===== config.mk =====
export PLATFORM = ihp-sg13g2
export DESIGN_NAME = color_sense
export DESIGN_NICKNAME = d
export VERILOG_FILES = /design/src/rtl/color_pkg.sv /design/src/rtl/color_sense_freq_gate_counter.sv /design/src/rtl/color_sense.sv
export SDC_FILE = /design/constraint.sdc
export NUM_CORES = 1
export LEC_CHECK = 0
export ABC_CLOCK_PERIOD_IN_PS = 2800
export BUFFER_PORTS_ARGS = -buffer_cell sg13g2_buf_2
export CAP_MARGIN = 20
export CORE_ASPECT_RATIO = 0.8
export CORE_MARGIN = 24
export CORE_UTILIZATION = 30
export DETAILED_ROUTE_END_ITERATION = 16
export PLACE_DENSITY_LB_ADDON = 0.25
export SYNTH_ARGS = -nofsm -noshare
export SYNTH_HDL_FRONTEND = slang
export SYNTH_SLANG_ARGS = --single-unit
export TNS_END_PERCENT = 30

===== constraint.sdc =====
create_clock -name clk -period 2.8 [get_ports clk]
set_input_delay 0.28 -clock clk [delete_from_list [all_inputs] [get_ports clk]]
set_output_delay 0.28 -clock clk [all_outputs]
set_load 0.02 [all_outputs]

===== src/rtl/color_pkg.sv =====
package color_pkg;

  localparam logic [1:0] COL_NONE  = 2'd0;
  localparam logic [1:0] COL_RED   = 2'd1;
  localparam logic [1:0] COL_GREEN = 2'd2;
  localparam logic [1:0] COL_BLUE  = 2'd3;

  // Filter selects as {s2, s3}
  localparam logic [1:0] FS_RED   = 2'b00;
  localparam logic [1:0] FS_BLUE  = 2'b01;
  localparam logic [1:0] FS_GREEN = 2'b11;
  localparam logic [1:0] FS_CLEAR = 2'b10;

  typedef enum logic [1:0] {
    ST_IDLE,
    ST_SETTLE,
    ST_GATE,
    ST_CLASSIFY
  } cs_state_t;

  // Channel order: 0 red, 1 blue, 2 green, 3 clear
  function automatic logic [1:0] filter_sel(input logic [1:0] ch);
    case (ch)
      2'd0:    return FS_RED;
      2'd1:    return FS_BLUE;
      2'd2:    return FS_GREEN;
      default: return FS_CLEAR;
    endcase
  endfunction

endpackage


===== src/rtl/color_sense_freq_gate_counter.sv =====
module freq_gate_counter #(
  parameter int unsigned CNT_W = 16
) (
  input  logic             clk,
  input  logic             rst,
  input  logic             sig,
  input  logic             clear,
  input  logic             gate,
  output logic [CNT_W-1:0] count
);

  logic [1:0]       sync;
  logic             prev;
  logic             edge_det;
  logic [CNT_W-1:0] acc;

  always_ff @(posedge clk) begin
    if (rst) begin
      sync <= '0;
      prev <= 1'b0;
      acc  <= '0;
    end else begin
      sync <= {sync[0], sig};
      prev <= sync[1];
      if (clear) acc <= '0;
      else       acc <= count;
    end
  end

  assign edge_det = sync[1] & ~prev;

  // count already includes an edge seen this cycle, so a caller sampling it on
  // the last gate cycle gets the full total.
  always_comb begin
    count = acc;
    if (gate && edge_det && (acc != '1)) count = acc + 1'b1;
  end

endmodule


===== src/rtl/color_sense.sv =====
module color_sense
  import color_pkg::*;
#(
  parameter int unsigned GATE_CYC   = 50000,
  parameter int unsigned SETTLE_CYC = 5000,
  parameter int unsigned CNT_W      = 16,
  parameter int unsigned CLEAR_MIN  = 20,
  parameter int unsigned MARGIN     = 4
) (
  input  logic       clk,
  input  logic       rst,
  input  logic       en,
  input  logic       sensor_out,
  output logic       s2,
  output logic       s3,
  output logic [1:0] color,
  output logic       color_valid,
  output logic [1:0] color_cnt,
  output logic       busy
);

  localparam int unsigned TMR_MAX = (GATE_CYC > SETTLE_CYC) ? GATE_CYC : SETTLE_CYC;
  localparam int unsigned TMR_W   = (TMR_MAX > 1) ? $clog2(TMR_MAX) : 1;
  localparam logic [TMR_W-1:0] SETTLE_LD = TMR_W'(SETTLE_CYC - 1);
  localparam logic [TMR_W-1:0] GATE_LD   = TMR_W'(GATE_CYC - 1);
  localparam int unsigned CW = CNT_W + 1;

  cs_state_t        state, state_nxt;
  logic [TMR_W-1:0] timer;
  logic             timer_done;
  logic [1:0]       ch;
  logic [CNT_W-1:0] cnt_q [4];
  logic [CNT_W-1:0] live_cnt;
  logic             gate_on;
  logic             have_result;

  logic [CW-1:0] r, g, b, c, m, n;
  logic [1:0]    mcol, result;

  assign timer_done = (timer == '0);
  assign gate_on    = (state == ST_GATE);
  assign busy       = (state != ST_IDLE);

  freq_gate_counter #(
    .CNT_W(CNT_W)
  ) u_fgc (
    .clk  (clk),
    .rst  (rst),
    .sig  (sensor_out),
    .clear(!gate_on),
    .gate (gate_on),
    .count(live_cnt)
  );

  always_comb begin
    state_nxt = state;
    case (state)
      ST_IDLE:     if (en) state_nxt = ST_SETTLE;
      ST_SETTLE:   if (timer_done) state_nxt = ST_GATE;
      ST_GATE:     if (timer_done) state_nxt = (ch == 2'd3) ? ST_CLASSIFY : ST_SETTLE;
      ST_CLASSIFY: state_nxt = ST_SETTLE;
      default:     state_nxt = ST_IDLE;
    endcase
    if (!en) state_nxt = ST_IDLE;
  end

  always_comb begin
    r = {1'b0, cnt_q[0]};
    b = {1'b0, cnt_q[1]};
    g = {1'b0, cnt_q[2]};
    c = {1'b0, cnt_q[3]};
    if (r >= g && r >= b) begin
      m    = r;
      mcol = COL_RED;
      n    = (g >= b) ? g : b;
    end else if (g >= b) begin
      m    = g;
      mcol = COL_GREEN;
      n    = (r >= b) ? r : b;
    end else begin
      m    = b;
      mcol = COL_BLUE;
      n    = (r >= g) ? r : g;
    end
    result = COL_NONE;
    if ((c >= CW'(CLEAR_MIN)) && (m > n) && ((m - n) >= CW'(MARGIN))) result = mcol;
  end

  always_ff @(posedge clk) begin
    if (rst) begin
      state       <= ST_IDLE;
      timer       <= '0;
      ch          <= '0;
      cnt_q       <= '{default: '0};
      {s2, s3}    <= '0;
      color       <= COL_NONE;
      color_cnt   <= '0;
      color_valid <= 1'b0;
      have_result <= 1'b0;
    end else begin
      state       <= state_nxt;
      color_valid <= 1'b0;
      if (!en) begin
        timer    <= '0;
        ch       <= '0;
        cnt_q    <= '{default: '0};
        {s2, s3} <= FS_RED;
      end else begin
        case (state)
          ST_IDLE, ST_CLASSIFY: begin
            timer    <= SETTLE_LD;
            ch       <= '0;
            cnt_q    <= '{default: '0};
            {s2, s3} <= FS_RED;
            if (state == ST_CLASSIFY) begin
              color       <= result;
              color_valid <= 1'b1;
              have_result <= 1'b1;
              if (!have_result || (result != color)) color_cnt <= 2'd1;
              else if (color_cnt != 2'd3)            color_cnt <= color_cnt + 2'd1;
            end
          end
          ST_SETTLE: timer <= timer_done ? GATE_LD : timer - 1'b1;
          ST_GATE: begin
            if (timer_done) begin
              cnt_q[ch] <= live_cnt;
              timer     <= SETTLE_LD;
              if (ch != 2'd3) begin
                ch       <= ch + 2'd1;
                {s2, s3} <= filter_sel(ch + 2'd1);
              end
            end else begin
              timer <= timer - 1'b1;
            end
          end
          default: ;
        endcase
      end
    end
  end

endmodule


; Word level (Yosys, flattened, before mapping)
; Index checks and enable logic that the tools add are counted.
[word_totals]
register_bits = 111
inputBits = 4
[classes]
add_sub_neg = 5
order_cmp = 8
n_eq_ne = 13
muxes = 35
bitwise = 6
n_reduce_logical = 23
[op_table]
columns = op, n
row1 = 2-to-1 mux 16 bit, 10
row2 = case mux 64 bit (2 select lines), 1
row3 = bitwise mux 64 bit, 1
row4 = 2-to-1 mux 64 bit, 1
row5 = >= comparator 16 bit, 3
row6 = case mux 16 bit (3 select lines), 1
row7 = demux 16 bit (select 2 bit), 1
row8 = 2-to-1 mux 2 bit, 9
row9 = >= comparator 17 x 3 -> 1 bit (second input constant), 1
row10 = > comparator 17 bit, 1
row11 = subtractor 17 bit, 1
row12 = adder 16 x 1 -> 16 bit (second input constant), 1
row13 = >= comparator 16 x 5 -> 1 bit (second input constant), 1
row14 = zero test 16 bit, 1
row15 = != test 16 bit (second input constant), 1
row16 = subtractor 16 x 1 -> 16 bit (second input constant), 1
row17 = case mux 2 bit (3 select lines), 2
row18 = == test 2 bit (second input constant), 4
row19 = != test 2 bit (second input constant), 4
row20 = logical AND 1 bit, 6
row21 = 2-to-1 mux 1 bit, 6
row22 = AND reduction 3 bit, 2
row23 = nonzero test 2 bit, 3
row24 = OR reduction 2 bit, 3
row25 = other kinds (17), 25

; Logic depth before layout (Yosys ltp)
; Gate-level depths: netlist (run 1).
[logic_depth]
depth_word = 12
ltp_mapped = 25
mapped_depth_nobuf = 20

; Modules after synthesis
; Synthesis (run 1) repeated with hierarchy kept, for this count alone.
[unflattened]
cells_unflattened = 1157
area_unflattened_um2 = 15711.1
[modules_own_cells]
columns = module, n_inst, cells_each, area_each_um2
row1 = color_sense, 1, 1038, 13811.4
row2 = freq_gate_counter, 1, 119, 1899.7

; Worst setup path before layout (run 1)
; No wires, ideal clock.
[synth_timing]
path_kind = reg2reg
start = register cnt_q[26] in the netlist's numbering
end = register color_cnt[0]
arrival_time_ns = 2.885
path_slack_ns = -0.223
stages_incl_launch_ff = 24
path_buffers = 3
period_less_slack_ns = 3.023
path_cell_list = dfrbpq_1 buf_16 nor2b_2 o21ai_1 a221oi_1 and2_1 a221oi_1 buf_4 nand2_2 buf_8 o21ai_1 a221oi_1 xnor2_1 nor2_1 nand2_1 o21ai_1 a221oi_1 and4_1 nand4_1 a21oi_1 nand4_1 o21ai_1 mux2_1 a221oi_1
[synth_between]
elab_chain_len = 12
elab_cells_between_ends = 21
cone_classes = add/sub (1) / order compare (4) / eq/ne (1) / mux (9) / reduce/logical (6)
[synth_lines]
columns = item, line
row1 = from (decl), color_sense.sv:32  ; logic [CNT_W-1:0] cnt_q [4];
row2 = "from (signal, indexed assignment)", color_sense.sv:126  ; cnt_q[ch] <= live_cnt;
row3 = >= comparator 16 bit, "color_sense.sv:72, color_sense.sv:83"
row4 = 2-to-1 mux 16 bit, color_sense.sv:83  ; n = (r >= g) ? r : g;
row5 = 2-to-1 mux 16 bit, color_sense.sv:76  ; end else if (g >= b) begin
row6 = 2-to-1 mux 16 bit, color_sense.sv:72  ; if (r >= g && r >= b) begin
row7 = subtractor 17 bit or > comparator 17 bit (tied branches), color_sense.sv:86  ; if ((c >= CW'(CLEAR_MIN)) && (m > n) && ((m - n) >= CW'(MARGIN))) result = mcol;
row8 = >= comparator 17 x 3 -> 1 bit or logical AND 1 bit (tied branches), color_sense.sv:86
row9 = logical AND 1 bit, color_sense.sv:86
row10 = 2-to-1 mux 2 bit *, color_sense.sv:86
row11 = != test 2 bit *, color_sense.sv:119  ; if (!have_result || (result != color)) color_cnt <= 2'd1;
row12 = logical OR 1 bit *, color_sense.sv:119
row13 = nonzero test 2 bit (no line), -
row14 = AND reduction 4 bit (no line), -
row15 = to (signal assigned), color_sense.sv:120  ; else if (color_cnt != 2'd3) color_cnt <= color_cnt + 2'd1;
row16 = to (decl), color_sense.sv:18  ; output logic [1:0] color_cnt,
; Every way passes the cells marked *; elsewhere a longest branch is shown, timed or not.
; A chain may end at the register's enable or synchronous reset.

; Worst setup path in the final report (run 1)
[layout_timing]
start = register cnt_q (netlist bit b[6])
end = register color_cnt[1]
[layout_between]
elab_chain_len = 12
elab_cells_between_ends = 21
cone_classes = add/sub (1) / order compare (4) / eq/ne (1) / mux (9) / reduce/logical (6)
[layout_lines]
columns = item, line
row1 = >= comparator 16 bit, "color_sense.sv:72, color_sense.sv:79"
row2 = 2-to-1 mux 16 bit, color_sense.sv:79  ; n = (r >= b) ? r : b;
row3 = 2-to-1 mux 16 bit, color_sense.sv:76
row4 = 2-to-1 mux 16 bit, color_sense.sv:72
row5 = subtractor 17 bit or > comparator 17 bit (tied branches), color_sense.sv:86
row6 = >= comparator 17 x 3 -> 1 bit or logical AND 1 bit (tied branches), color_sense.sv:86
row7 = logical AND 1 bit, color_sense.sv:86
row8 = 2-to-1 mux 2 bit *, color_sense.sv:86
row9 = != test 2 bit *, color_sense.sv:119
row10 = logical OR 1 bit *, color_sense.sv:119
row11 = nonzero test 2 bit (no line), -
row12 = AND reduction 4 bit (no line), -
; Marked as above.

==> results of run 1 <==
layer usage:
layer | wire length [um] | global-route usage, % | up-vias
Metal1 | - | - | 4917
Metal2 | 17800 | 14.0 | 4126
Metal3 | 20100 | 13.1 | 198
Metal4 | 870 | 0.0286 | 0
Metal5 | 0 | 0 | -
power by group through the flow:
stage               Sequential [mW]  Combinational, mW  Clock, mW
global placement               2.13              0.110          0
finish                         2.11              0.121       1.38
global route                   2.11              0.137       1.45
floorplan                      2.12             0.0796          0
detailed placement             2.13              0.110          0
CTS                            2.10              0.112       1.41
timing repair:
item,in CTS,in global routing
hold buffers,0,0
setup buffers,38,27
pin swaps,36,27
hold endpoints to repair,0,0
endpoints found under the setup margin,21,70
resized for setup,29,20
registers in the layout (all words and copies together), names as in the netlist, 2 cells and up:
| register | flops |
|---|---|
| u_fgc.acc | 16 |
| u_fgc.sync | 2 |
| state | 2 |
| timer | 16 |
| color | 2 |
| c | 14 |
| cnt_q | 32 |
| color_cnt | 2 |
| b | 16 |
layout make-up:
cell class	count	area (um2)	share of cell area, %
clock buffer	28	829	4.21
clock inverter	4	21.8	0.111
inverter	62	339	1.72
multi-input combinational	873	8720	44.3
sequential	108	5310	26.9
tie	108	784	3.98
timing repair buffer	445	3680	18.7
kinds of logic (layout without fill, tap and decap cells):
| kind of cell | count (synthesis) | count (layout) |
|---|---|---|
| AOI/OAI and AO/OA | 313 | 313 |
| buffers and inverters | 184 | 539 |
| and+or+nand+nor | 497 | 497 |
| DFF | 108 | 108 |
| other | 1 | 108 |
| xor gates and xnor gates | 44 | 44 |
| muxes | 19 | 19 |
stage by stage:
stage,area [um2],utilization [%],TNS (ps),power (mW),std cells
CTS,19400,39.0,-2550,3.62,1605
global route,19700,39.6,-4130,3.70,1628
detailed placement,18100,36.5,-3700,2.24,1537
finish,19700,39.6,-2990,3.60,1628
floorplan,16200,-,-211,2.20,1273
global placement,18100,36.5,-3980,2.24,1537
placed cells by master (no fill, tap or decap), types with 31 or more instances in the layout:
| cell type | netlist | routed |
|---|---|---|
| sg13g2_buf_1 | 61 | 371 |
| sg13g2_nor2_1 | 115 | 111 |
| sg13g2_o21ai_1 | 110 | 110 |
| sg13g2_tiehi | 1 | 108 |
| sg13g2_dfrbpq_1 | 108 | 100 |
| sg13g2_nand2_1 | 91 | 87 |
| sg13g2_a22oi_1 | 79 | 79 |
| sg13g2_inv_1 | 62 | 65 |
| sg13g2_a21oi_1 | 67 | 65 |
| sg13g2_buf_2 | 38 | 59 |
| sg13g2_nor2b_1 | 64 | 56 |
| sg13g2_nand2b_1 | 52 | 52 |
| sg13g2_a221oi_1 | 40 | 40 |
| sg13g2_nand3_1 | 35 | 35 |
| sg13g2_xnor2_1 | 31 | 31 |
critical path: stages, from the launching register on:
cell,delay [ps]
sg13g2_dfrbpq_2,190
sg13g2_buf_1,80
sg13g2_nor2b_2,90
sg13g2_o21ai_1,140
sg13g2_nand4_1,170
sg13g2_nor4_2,220
sg13g2_a221oi_1,130
sg13g2_buf_2,140
sg13g2_buf_1,70
sg13g2_buf_1,80
sg13g2_and2_1,130
sg13g2_buf_8,100
sg13g2_a22oi_1,80
sg13g2_o21ai_1,120
sg13g2_mux2_1,160
sg13g2_a21o_1,120
sg13g2_nand2b_1,40
sg13g2_nand2_1,80
sg13g2_a221oi_1,140
sg13g2_and4_1,180
sg13g2_nand4_1,140
sg13g2_a21oi_1,90
sg13g2_nand4_1,180
sg13g2_o21ai_1,160
sg13g2_buf_2,130
sg13g2_mux2_1,160
sg13g2_a221oi_1,140
worst paths after layout:
check                            from                   endpoint  cells after the start
max                 b[6]$_SDFFE_PP0P_  color_cnt[1]$_SDFFE_PP0P_                     26
min                        sensor_out   u_fgc.sync[0]$_SDFF_PP0_                      2
max reg2reg         b[6]$_SDFFE_PP0P_  color_cnt[1]$_SDFFE_PP0P_                     26
min reg2reg  u_fgc.sync[0]$_SDFF_PP0_   u_fgc.sync[1]$_SDFF_PP0_                      1
==> run_summary.xml, run 1 <==
<?xml version="1.0" encoding="UTF-8"?>
<metrics>
  <group name="timing">
    <metric name="max_fanout_violation_count" unit="">1</metric>
    <metric name="fin_crit_sh" unit="%">128</metric>
    <metric name="timing.fmax" unit="GHz">0.278</metric>
    <metric name="rsz0062_at_grt" unit="">yes</metric>
    <metric name="period_needed" unit="ps">3590</metric>
    <metric name="final-hold-violation-count" unit="">0</metric>
    <metric name="timing.final.setup_violations" unit="">4</metric>
    <metric name="fin_skew" unit="ps">11.9</metric>
    <metric name="worst_slew_margin_rel" unit="%">84.3</metric>
    <metric name="worst_hold_slack" unit="ps">124</metric>
    <metric name="timing_max_transition_violations_final" unit="">0</metric>
    <metric name="postLayoutSetupSlackWorst" unit="ps">-794</metric>
    <metric name="tightest_pin_transition" unit="ps">394</metric>
  </group>
  <group name="layout">
    <metric name="layout.nets" unit="">1619</metric>
    <metric name="synthToLayoutAreaGrowth" unit="%">27.7</metric>
    <metric name="final_layout_size_suffix_gt1_share" unit="%">9.09</metric>
    <metric name="n_fill_cell" unit="">3273</metric>
    <metric name="diodes" unit="">0</metric>
  </group>
  <group name="status">
    <metric name="result_of_the_run" unit="">complete, but fails checks</metric>
    <metric name="violated_checks" unit="">fanout limit, setup timing</metric>
  </group>
  <group name="yosys">
    <metric name="netlist_area" unit="um2">15400</metric>
    <metric name="synthSimpleGateAreaFrac" unit="%">28.2</metric>
    <metric name="post_synthesis_compound_gate_area_fraction" unit="%">21.2</metric>
    <metric name="yosys-top-cells-area" unit="">sg13g2_dfrbpq_1, sg13g2_o21ai_1, sg13g2_a22oi_1, sg13g2_nor2_1, sg13g2_nand2_1</metric>
    <metric name="synth.top_cells.by_count" unit="">sg13g2_nor2_1, sg13g2_o21ai_1, sg13g2_dfrbpq_1, sg13g2_nand2_1, sg13g2_a22oi_1</metric>
    <metric name="synth_top_area_cell" unit="">sg13g2_dfrbpq_1</metric>
    <metric name="synth_cell_types" unit="">36</metric>
    <metric name="ys_warn_count" unit="">1</metric>
    <metric name="yosys_most_used_dff" unit="">sg13g2_dfrbpq_1</metric>
    <metric name="seq_area_frac_synth" unit="%">34.3</metric>
    <metric name="synthXorXnorAreaFrac" unit="%">4.14</metric>
    <metric name="ys_ff_latch" unit="">108</metric>
    <metric name="synth_largest_type_area_fraction" unit="%">34.3</metric>
    <metric name="syn_avg_cell_area" unit="um2">13.2</metric>
    <metric name="synth_comb_area_leader" unit="">simple AND/OR/NAND/NOR gates</metric>
    <metric name="post_synth_inst_count" unit="">1166</metric>
    <metric name="synth_most_common_cell" unit="">sg13g2_nor2_1</metric>
    <metric name="yosys-mux-area-fraction" unit="%">2.24</metric>
  </group>
  <group name="power_and_ir_drop">
    <metric name="vdd_ir_drop_max" unit="uV">2700</metric>
    <metric name="power.share.switching" unit="%">15.4</metric>
    <metric name="static_leak" unit="nW">1950</metric>
    <metric name="clock_power_share" unit="%">38.2</metric>
    <metric name="sequentialPowerShare" unit="%">58.4</metric>
    <metric name="power.density_cell_area" unit="nW/um2">183</metric>
    <metric name="combinationalPowerShare" unit="%">3.4</metric>
    <metric name="cell_internal_power_dissipation" unit="mW">3.05</metric>
    <metric name="power_switching" unit="uW">553</metric>
  </group>
  <group name="die">
    <metric name="die_h" unit="um">251</metric>
    <metric name="placement_rows" unit="">52</metric>
    <metric name="pin_count" unit="">12</metric>
    <metric name="start_util" unit="%">31.0</metric>
    <metric name="die_area" unit="um2">75600</metric>
    <metric name="die-width" unit="um">301</metric>
    <metric name="tap-cell-count" unit="">0</metric>
    <metric name="core" unit="um2">49700</metric>
  </group>
  <group name="cts">
    <metric name="tritoncts.num_buffers" unit="">17</metric>
    <metric name="clockRootBuffer" unit="">sg13g2_buf_8</metric>
    <metric name="clock_transition_at_path_regs" unit="ps">30</metric>
    <metric name="cts.htree.levels" unit="">4</metric>
    <metric name="cts_max_path_buffers" unit="">2</metric>
    <metric name="clock-sinks" unit="">108</metric>
    <metric name="tritoncts" unit="">built</metric>
    <metric name="worstSkewPairLatency" unit="ps">310</metric>
  </group>
  <group name="placed_design">
    <metric name="hpwlAfterDp" unit="um">31400</metric>
    <metric name="pre_cts_ws" unit="ps">-955</metric>
    <metric name="portBuffers" unit="">11</metric>
    <metric name="globalplace.congestion" unit="">0.483</metric>
  </group>
  <group name="route">
    <metric name="via_count" unit="">9241</metric>
    <metric name="detail_route.vias_per_cell" unit="">5.68</metric>
    <metric name="drc" unit="">0</metric>
    <metric name="drt-wirelength-per-cell" unit="um">23.9</metric>
    <metric name="antenna_violating_nets_post_route" unit="">0</metric>
    <metric name="detail_route.first_pass.iterations" unit="">5</metric>
    <metric name="drt_first_iter_violations" unit="">423</metric>
    <metric name="drt-total-wl" unit="um">38800</metric>
  </group>
  <group name="setup_path">
    <metric name="ff2ff_setup_slack" unit="ps">-790</metric>
    <metric name="timing.critical_path.required" unit="ps">2970</metric>
    <metric name="cp-start-kind" unit="">flop</metric>
    <metric name="timing.critical_path.arrival" unit="ps">3770</metric>
    <metric name="crit_path_end_kind" unit="">flop</metric>
    <metric name="critical_path.max_fanout" unit="">6</metric>
    <metric name="timing_worst_setup_path_type" unit="">reg2reg</metric>
  </group>
  <group name="grt">
    <metric name="grt_antenna_before_repair" unit="">0</metric>
    <metric name="first_global_vias" unit="">9449</metric>
    <metric name="globalRouteOverflowTotal" unit="">0</metric>
    <metric name="grt_max_degree" unit="">17</metric>
    <metric name="grt_util_all_layers" unit="%">6.78</metric>
    <metric name="grt_first_pass_wirelength" unit="um">60500</metric>
  </group>
  <group name="worst_hold_path">
    <metric name="worstHoldPathType" unit="">in2reg</metric>
  </group>
  <group name="run">
    <metric name="timing.max_cap.violations" unit="">0</metric>
  </group>
</metrics>
(Power assumes the default switching activity.)
==> run 2: changes to the inputs <==
--- a/config.mk
+++ b/config.mk
@@ -7,9 +7,8 @@
 export LEC_CHECK = 0
 export ABC_CLOCK_PERIOD_IN_PS = 2800
 export BUFFER_PORTS_ARGS = -buffer_cell sg13g2_buf_2
-export CAP_MARGIN = 20
 export CORE_ASPECT_RATIO = 0.8
-export CORE_MARGIN = 24
+export CORE_MARGIN = 18
 export CORE_UTILIZATION = 30
 export DETAILED_ROUTE_END_ITERATION = 16
 export PLACE_DENSITY_LB_ADDON = 0.25
==> run_summary.xml, run 2 (synthesis gave the netlist of run 1 again) <==
<?xml version="1.0" encoding="UTF-8"?>
<metrics>
  <group name="status">
    <metric name="result_of_the_run" unit="">complete, but fails checks</metric>
    <metric name="violated_checks" unit="">fanout limit, setup timing</metric>
  </group>
  <group name="route">
    <metric name="antenna_violating_nets_post_route" unit="">0</metric>
    <metric name="metal4RoutedLength" unit="um">1070</metric>
    <metric name="detail_route.vias_per_cell" unit="">5.74</metric>
    <metric name="drt-total-wl" unit="um">38400</metric>
    <metric name="top_layer_used" unit="">Metal5</metric>
    <metric name="via_count" unit="">9121</metric>
    <metric name="drt-wirelength-per-cell" unit="um">24.1</metric>
    <metric name="drt_first_iter_violations" unit="">452</metric>
    <metric name="wl_metal3" unit="um">20400</metric>
    <metric name="drc" unit="">0</metric>
    <metric name="detail_route.first_pass.iterations" unit="">5</metric>
    <metric name="routedLengthmetal2" unit="um">16900</metric>
  </group>
  <group name="layout">
    <metric name="number_of_flip_flops_under_the_largest_register_name" unit="">32</metric>
    <metric name="final_layout_size_suffix_gt1_share" unit="%">10.6</metric>
    <metric name="synthToLayoutAreaGrowth" unit="%">26.1</metric>
    <metric name="final_common_cell" unit="">sg13g2_buf_1</metric>
    <metric name="layout.nets" unit="">1592</metric>
    <metric name="regMostFlops" unit="">cnt_q</metric>
    <metric name="diodes" unit="">0</metric>
    <metric name="commonest_non_fill_non_tap_cells_in_the_layout" unit="">sg13g2_buf_1, sg13g2_nor2_1, sg13g2_o21ai_1</metric>
    <metric name="fin_cells" unit="">1590</metric>
  </group>
  <group name="cts">
    <metric name="clockRootBuffer" unit="">sg13g2_buf_8</metric>
    <metric name="cts.htree.levels" unit="">4</metric>
    <metric name="clock_transition_at_path_regs" unit="ps">30</metric>
    <metric name="cts_max_path_buffers" unit="">2</metric>
    <metric name="tritoncts.num_buffers" unit="">17</metric>
    <metric name="tritoncts" unit="">built</metric>
    <metric name="clock-sinks" unit="">108</metric>
    <metric name="worstSkewPairLatency" unit="ps">300</metric>
  </group>
  <group name="setup_path">
    <metric name="worst_setup_path_endpoint" unit="">color_cnt[0]$_SDFFE_PP0P_</metric>
    <metric name="worstReg2RegStart" unit="">b[9]$_SDFFE_PP0P_</metric>
    <metric name="timing.rr.end" unit="">color_cnt[0]$_SDFFE_PP0P_</metric>
    <metric name="r2r.worst_path.cells" unit="">26</metric>
    <metric name="crit_path_end_kind" unit="">flop</metric>
    <metric name="critical_path.startpoint" unit="">b[9]$_SDFFE_PP0P_</metric>
    <metric name="critical_path.max_fanout" unit="">7</metric>
    <metric name="timing.critical_path.arrival" unit="ps">3600</metric>
    <metric name="ff2ff_setup_slack" unit="ps">-640</metric>
    <metric name="timing.critical_path.required" unit="ps">2960</metric>
    <metric name="cp-start-kind" unit="">flop</metric>
    <metric name="timing_worst_setup_path_type" unit="">reg2reg</metric>
  </group>
  <group name="placed_design">
    <metric name="dp.cells" unit="">1526</metric>
    <metric name="hpwlAfterDp" unit="um">31600</metric>
    <metric name="globalplace.congestion" unit="">0.508</metric>
    <metric name="portBuffers" unit="">11</metric>
    <metric name="pre_cts_ws" unit="ps">-675</metric>
  </group>
  <group name="grt">
    <metric name="grt_first_pass_wirelength" unit="um">60200</metric>
    <metric name="globalRouteOverflowTotal" unit="">0</metric>
    <metric name="grt_max_degree" unit="">17</metric>
    <metric name="grt_util_all_layers" unit="%">7.31</metric>
    <metric name="first_global_vias" unit="">9465</metric>
    <metric name="grt_antenna_before_repair" unit="">0</metric>
  </group>
  <group name="timing">
    <metric name="rsz0062_at_grt" unit="">yes</metric>
    <metric name="postLayoutSetupSlackWorst" unit="ps">-642</metric>
    <metric name="setup-tns-final" unit="ps">-2440</metric>
    <metric name="tightest_pin_transition" unit="ps">416</metric>
    <metric name="worst_slew_margin_rel" unit="%">83.4</metric>
    <metric name="fin_skew" unit="ps">7.63</metric>
    <metric name="timing_max_transition_violations_final" unit="">0</metric>
    <metric name="period_needed" unit="ps">3440</metric>
    <metric name="timing.final.setup_violations" unit="">4</metric>
    <metric name="max_fanout_violation_count" unit="">1</metric>
    <metric name="timing.fmax" unit="GHz">0.291</metric>
    <metric name="fin_crit_sh" unit="%">123</metric>
    <metric name="final-hold-violation-count" unit="">0</metric>
  </group>
  <group name="power_and_ir_drop">
    <metric name="vdd_ir_drop_max" unit="uV">5160</metric>
    <metric name="static_leak" unit="nW">2030</metric>
    <metric name="post-layout-total-power" unit="mW">3.54</metric>
    <metric name="power.density_cell_area" unit="nW/um2">182</metric>
  </group>
  <group name="die">
    <metric name="core" unit="um2">50700</metric>
    <metric name="tap-cell-count" unit="">0</metric>
    <metric name="pin_count" unit="">12</metric>
    <metric name="die_area" unit="um2">69100</metric>
    <metric name="die-width" unit="um">289</metric>
    <metric name="start_util" unit="%">30.4</metric>
    <metric name="placement_rows" unit="">53</metric>
    <metric name="die_h" unit="um">239</metric>
  </group>
  <group name="run">
    <metric name="timing.max_cap.violations" unit="">0</metric>
  </group>
  <group name="worst_hold_path">
    <metric name="worstHoldPathType" unit="">in2reg</metric>
  </group>
</metrics>
==> run 2: per-layer routing <==
metal,global-route usage [%],up-vias
Metal5,0,-
Metal3,14.3,245
Metal4,0.0435,6
Metal2,14.9,4005
Metal1,-,4865
==> run 2: per-stage QoR <==
step                cell area (um2)  util [%]  hold slack, ps
floorplan                     16200         -             246
finish                        19400      38.4             128
CTS                           19200      38.0             110
global placement              18100      35.7             250
global route                  19400      38.4            97.6
detailed placement            18100      35.7             249
==> run 2: worst min-delay path by stage <==
| stage | from | end | cells past startpoint |
|---|---|---|---|
| after floorplan | u_fgc.sync[0]$_SDFF_PP0_ | u_fgc.sync[1]$_SDFF_PP0_ | 1 |
| after global placement | u_fgc.sync[0]$_SDFF_PP0_ | u_fgc.sync[1]$_SDFF_PP0_ | 1 |
| after detailed placement | u_fgc.sync[0]$_SDFF_PP0_ | u_fgc.sync[1]$_SDFF_PP0_ | 1 |
| after CTS | rst | u_fgc.prev$_SDFF_PP0_ | 2 |
| after global routing | sensor_out | u_fgc.sync[0]$_SDFF_PP0_ | 2 |
| final | sensor_out | u_fgc.sync[0]$_SDFF_PP0_ | 2 |
==> run 2: critical path: stages (launching register included) <==
cell             delay (ps)
sg13g2_dfrbpq_2         210
sg13g2_buf_2             90
sg13g2_nand2b_1         110
sg13g2_o21ai_1          130
sg13g2_a221oi_1         100
sg13g2_buf_2            120
sg13g2_and2_1            80
sg13g2_a221oi_1         190
sg13g2_buf_8            140
sg13g2_buf_1             70
sg13g2_nand2_2           50
sg13g2_o21ai_1          150
sg13g2_buf_1            130
sg13g2_a221oi_1          90
sg13g2_a22oi_1          150
sg13g2_buf_1            120
sg13g2_or2_1            100
sg13g2_o21ai_1          100
sg13g2_a221oi_1         100
sg13g2_and4_1           160
sg13g2_nand4_1          140
sg13g2_a21oi_1           90
sg13g2_nand4_1          120
sg13g2_o21ai_1          150
sg13g2_buf_2            130
sg13g2_mux2_1           170
sg13g2_a221oi_1         120
==> run 2: final cells by class <==
type	count	area, um2
repair buffers	418	3510
multi-input cells	873	8720
clock inverters	4	21.8
inverters	62	339
flip-flops and latches	108	5320
fillers	3352	31200
tie cells	108	784
clock buffers	17	749
==> run 2: timing repair <==
action                                  4_1_cts  5_1_grt
hold buffers                                  0        0
endpoints found under the setup margin       26       66
gates resized for setup                      30       27
setup buffers                                32       15
pin swaps                                    37       40
==> run 2: report_power, final <==
group / internal [mW] / switching, mW
sequential: 2.10 / 0.00516
clock: 0.860 / 0.449
combinational: 0.0424 / 0.0770
==> run 3: changes to the inputs <==
--- a/config.mk
+++ b/config.mk
@@ -11,6 +11,7 @@
 export CORE_MARGIN = 18
 export CORE_UTILIZATION = 30
 export DETAILED_ROUTE_END_ITERATION = 16
+export MAX_ROUTING_LAYER = Metal4
 export PLACE_DENSITY_LB_ADDON = 0.25
 export SYNTH_ARGS = -nofsm -noshare
 export SYNTH_HDL_FRONTEND = slang
==> run_summary.xml, run 3 (synthesis gave the netlist of run 1 again) <==
<?xml version="1.0" encoding="UTF-8"?>
<metrics>
  <group name="status">
    <metric name="result_of_the_run" unit="">complete, but fails checks</metric>
    <metric name="violated_checks" unit="">fanout limit, setup timing</metric>
  </group>
  <group name="cts">
    <metric name="tritoncts.num_buffers" unit="">17</metric>
    <metric name="worstSkewPairLatency" unit="ps">300</metric>
    <metric name="tritoncts" unit="">built</metric>
    <metric name="cts.htree.levels" unit="">4</metric>
    <metric name="clock-sinks" unit="">108</metric>
    <metric name="clockRootBuffer" unit="">sg13g2_buf_8</metric>
    <metric name="cts_max_path_buffers" unit="">2</metric>
    <metric name="clock_transition_at_path_regs" unit="ps">30</metric>
  </group>
  <group name="timing">
    <metric name="rsz0062_at_grt" unit="">yes</metric>
    <metric name="fin_skew" unit="ps">6.69</metric>
    <metric name="postLayoutSetupSlackWorst" unit="ps">-656</metric>
    <metric name="setup-tns-final" unit="ps">-2470</metric>
    <metric name="timing.final.setup_violations" unit="">4</metric>
    <metric name="tightest_pin_transition" unit="ps">388</metric>
    <metric name="period_needed" unit="ps">3460</metric>
    <metric name="fin_crit_sh" unit="%">123</metric>
    <metric name="timing.fmax" unit="GHz">0.289</metric>
    <metric name="worst_slew_margin_rel" unit="%">84.5</metric>
    <metric name="max_fanout_violation_count" unit="">1</metric>
    <metric name="timing_max_transition_violations_final" unit="">0</metric>
    <metric name="final-hold-violation-count" unit="">0</metric>
  </group>
  <group name="route">
    <metric name="detail_route.vias_per_cell" unit="">5.75</metric>
    <metric name="drt_first_iter_violations" unit="">465</metric>
    <metric name="drc" unit="">0</metric>
    <metric name="wl_metal3" unit="um">20600</metric>
    <metric name="detail_route.first_pass.iterations" unit="">5</metric>
    <metric name="antenna_violating_nets_post_route" unit="">0</metric>
    <metric name="via_count" unit="">9134</metric>
    <metric name="metal4RoutedLength" unit="um">855</metric>
    <metric name="drt-wirelength-per-cell" unit="um">24.2</metric>
    <metric name="routedLengthmetal2" unit="um">17100</metric>
    <metric name="drt-total-wl" unit="um">38500</metric>
  </group>
  <group name="setup_path">
    <metric name="cp_num_buf_inv" unit="">6</metric>
    <metric name="cp-start-kind" unit="">flop</metric>
    <metric name="timing.critical_path.required" unit="ps">2960</metric>
    <metric name="crit_path_end_kind" unit="">flop</metric>
    <metric name="critical_path.max_fanout" unit="">7</metric>
    <metric name="worst_path_dominant_cell_family" unit="">compound AO/OA/AOI/OAI gates</metric>
    <metric name="timing.critical_path.arrival" unit="ps">3610</metric>
    <metric name="timing.critical_path.mode_cell" unit="">sg13g2_a221oi_1</metric>
    <metric name="timing_worst_setup_path_type" unit="">reg2reg</metric>
    <metric name="max_incr_delay_on_cp" unit="ps">210</metric>
    <metric name="cpMaxStageDelayCell" unit="">sg13g2_dfrbpq_1</metric>
    <metric name="ff2ff_setup_slack" unit="ps">-660</metric>
  </group>
  <group name="power_and_ir_drop">
    <metric name="post-layout-total-power" unit="mW">3.54</metric>
    <metric name="cell_internal_power_dissipation" unit="mW">3.00</metric>
    <metric name="static_leak" unit="nW">2030</metric>
    <metric name="power.density_cell_area" unit="nW/um2">182</metric>
    <metric name="clock_power_share" unit="%">37.1</metric>
    <metric name="vdd_ir_drop_max" unit="uV">5190</metric>
    <metric name="combinationalPowerShare" unit="%">3.4</metric>
    <metric name="power.share.switching" unit="%">15.0</metric>
    <metric name="power_switching" unit="uW">531</metric>
    <metric name="sequentialPowerShare" unit="%">59.6</metric>
  </group>
  <group name="layout">
    <metric name="final_layout_size_suffix_gt1_share" unit="%">10.8</metric>
    <metric name="diodes" unit="">0</metric>
    <metric name="regMostFlops" unit="">cnt_q</metric>
    <metric name="commonest_non_fill_non_tap_cells_in_the_layout" unit="">sg13g2_buf_1, sg13g2_nor2_1, sg13g2_o21ai_1</metric>
    <metric name="multi_input_area" unit="um2">8730</metric>
    <metric name="post_layout_util" unit="%">38.4</metric>
    <metric name="synthToLayoutAreaGrowth" unit="%">26.2</metric>
    <metric name="final_common_cell" unit="">sg13g2_buf_1</metric>
    <metric name="fin_area" unit="um2">19400</metric>
    <metric name="number_of_flip_flops_under_the_largest_register_name" unit="">32</metric>
    <metric name="footprint_of_the_flip_flops_and_latches" unit="um2">5320</metric>
    <metric name="layout.nets" unit="">1591</metric>
    <metric name="n_fill_cell" unit="">3350</metric>
  </group>
  <group name="grt">
    <metric name="globalRouteOverflowTotal" unit="">0</metric>
    <metric name="first_global_vias" unit="">9528</metric>
    <metric name="grt_antenna_before_repair" unit="">0</metric>
    <metric name="grt_max_degree" unit="">17</metric>
    <metric name="grt_first_pass_wirelength" unit="um">60300</metric>
    <metric name="grt_util_all_layers" unit="%">10.1</metric>
  </group>
  <group name="die">
    <metric name="placement_rows" unit="">53</metric>
    <metric name="start_util" unit="%">30.4</metric>
    <metric name="die-width" unit="um">289</metric>
    <metric name="die_area" unit="um2">69100</metric>
    <metric name="core" unit="um2">50700</metric>
    <metric name="die_h" unit="um">239</metric>
    <metric name="tap-cell-count" unit="">0</metric>
    <metric name="pin_count" unit="">12</metric>
  </group>
  <group name="placed_design">
    <metric name="portBuffers" unit="">11</metric>
    <metric name="pre_cts_ws" unit="ps">-675</metric>
    <metric name="dpl_cell_area" unit="um2">18100</metric>
    <metric name="globalplace.congestion" unit="">0.631</metric>
    <metric name="hpwlAfterDp" unit="um">31600</metric>
  </group>
  <group name="run">
    <metric name="timing.max_cap.violations" unit="">0</metric>
  </group>
  <group name="worst_hold_path">
    <metric name="worstHoldPathType" unit="">in2reg</metric>
  </group>
</metrics>
run 3: layer usage:
layer   part of all wire [%]  GRT usage (%)  vias to the layer above
Metal4                   2.2         0.0435                        0
Metal2                    44           14.9                     4060
Metal5                     0              -                        -
Metal1                     -              -                     4859
Metal3                    53           14.3                      215
run 3: through the flow:
stage	instances	hold slack, ps
global placement	1526	250
floorplan	1273	246
detailed placement	1526	249
CTS	1578	110
global route	1589	97.7
finish	1589	125
run 3: area by class of cell:
class	count	area share, %
multi-input combinational	873	44.9
sequential	108	27.3
timing repair buffer	417	18.0
tie	108	4.03
clock buffer	17	3.85
inverter	62	1.74
clock inverter	4	0.112
run 3: final timing paths:
path / end / cells past startpoint / startpoint
setup / recovery: color_cnt[0]$_SDFFE_PP0P_ / 25 / b[0]$_SDFFE_PP0P_
hold / removal: u_fgc.sync[1]$_SDFF_PP0_ / 2 / rst
setup reg to reg: color_cnt[0]$_SDFFE_PP0P_ / 25 / b[0]$_SDFFE_PP0P_
hold reg to reg: u_fgc.sync[1]$_SDFF_PP0_ / 1 / u_fgc.sync[0]$_SDFF_PP0_
run 3: power by group through the flow:
stage	logic, mW	registers [mW]	clock network, mW
after floorplan	0.0796	2.12	0
after global placement	0.111	2.12	0
after detailed placement	0.112	2.13	0
after CTS	0.114	2.11	1.34
after global routing	0.135	2.11	1.39
final	0.119	2.11	1.31
run 3: timing repair:
item / CTS / global route
endpoints found under the hold margin: 0 / 0
pin swaps: 37 / 42
setup endpoints to repair: 26 / 66
hold buffers: 0 / 0
gates resized for setup: 30 / 29
setup buffers: 32 / 14
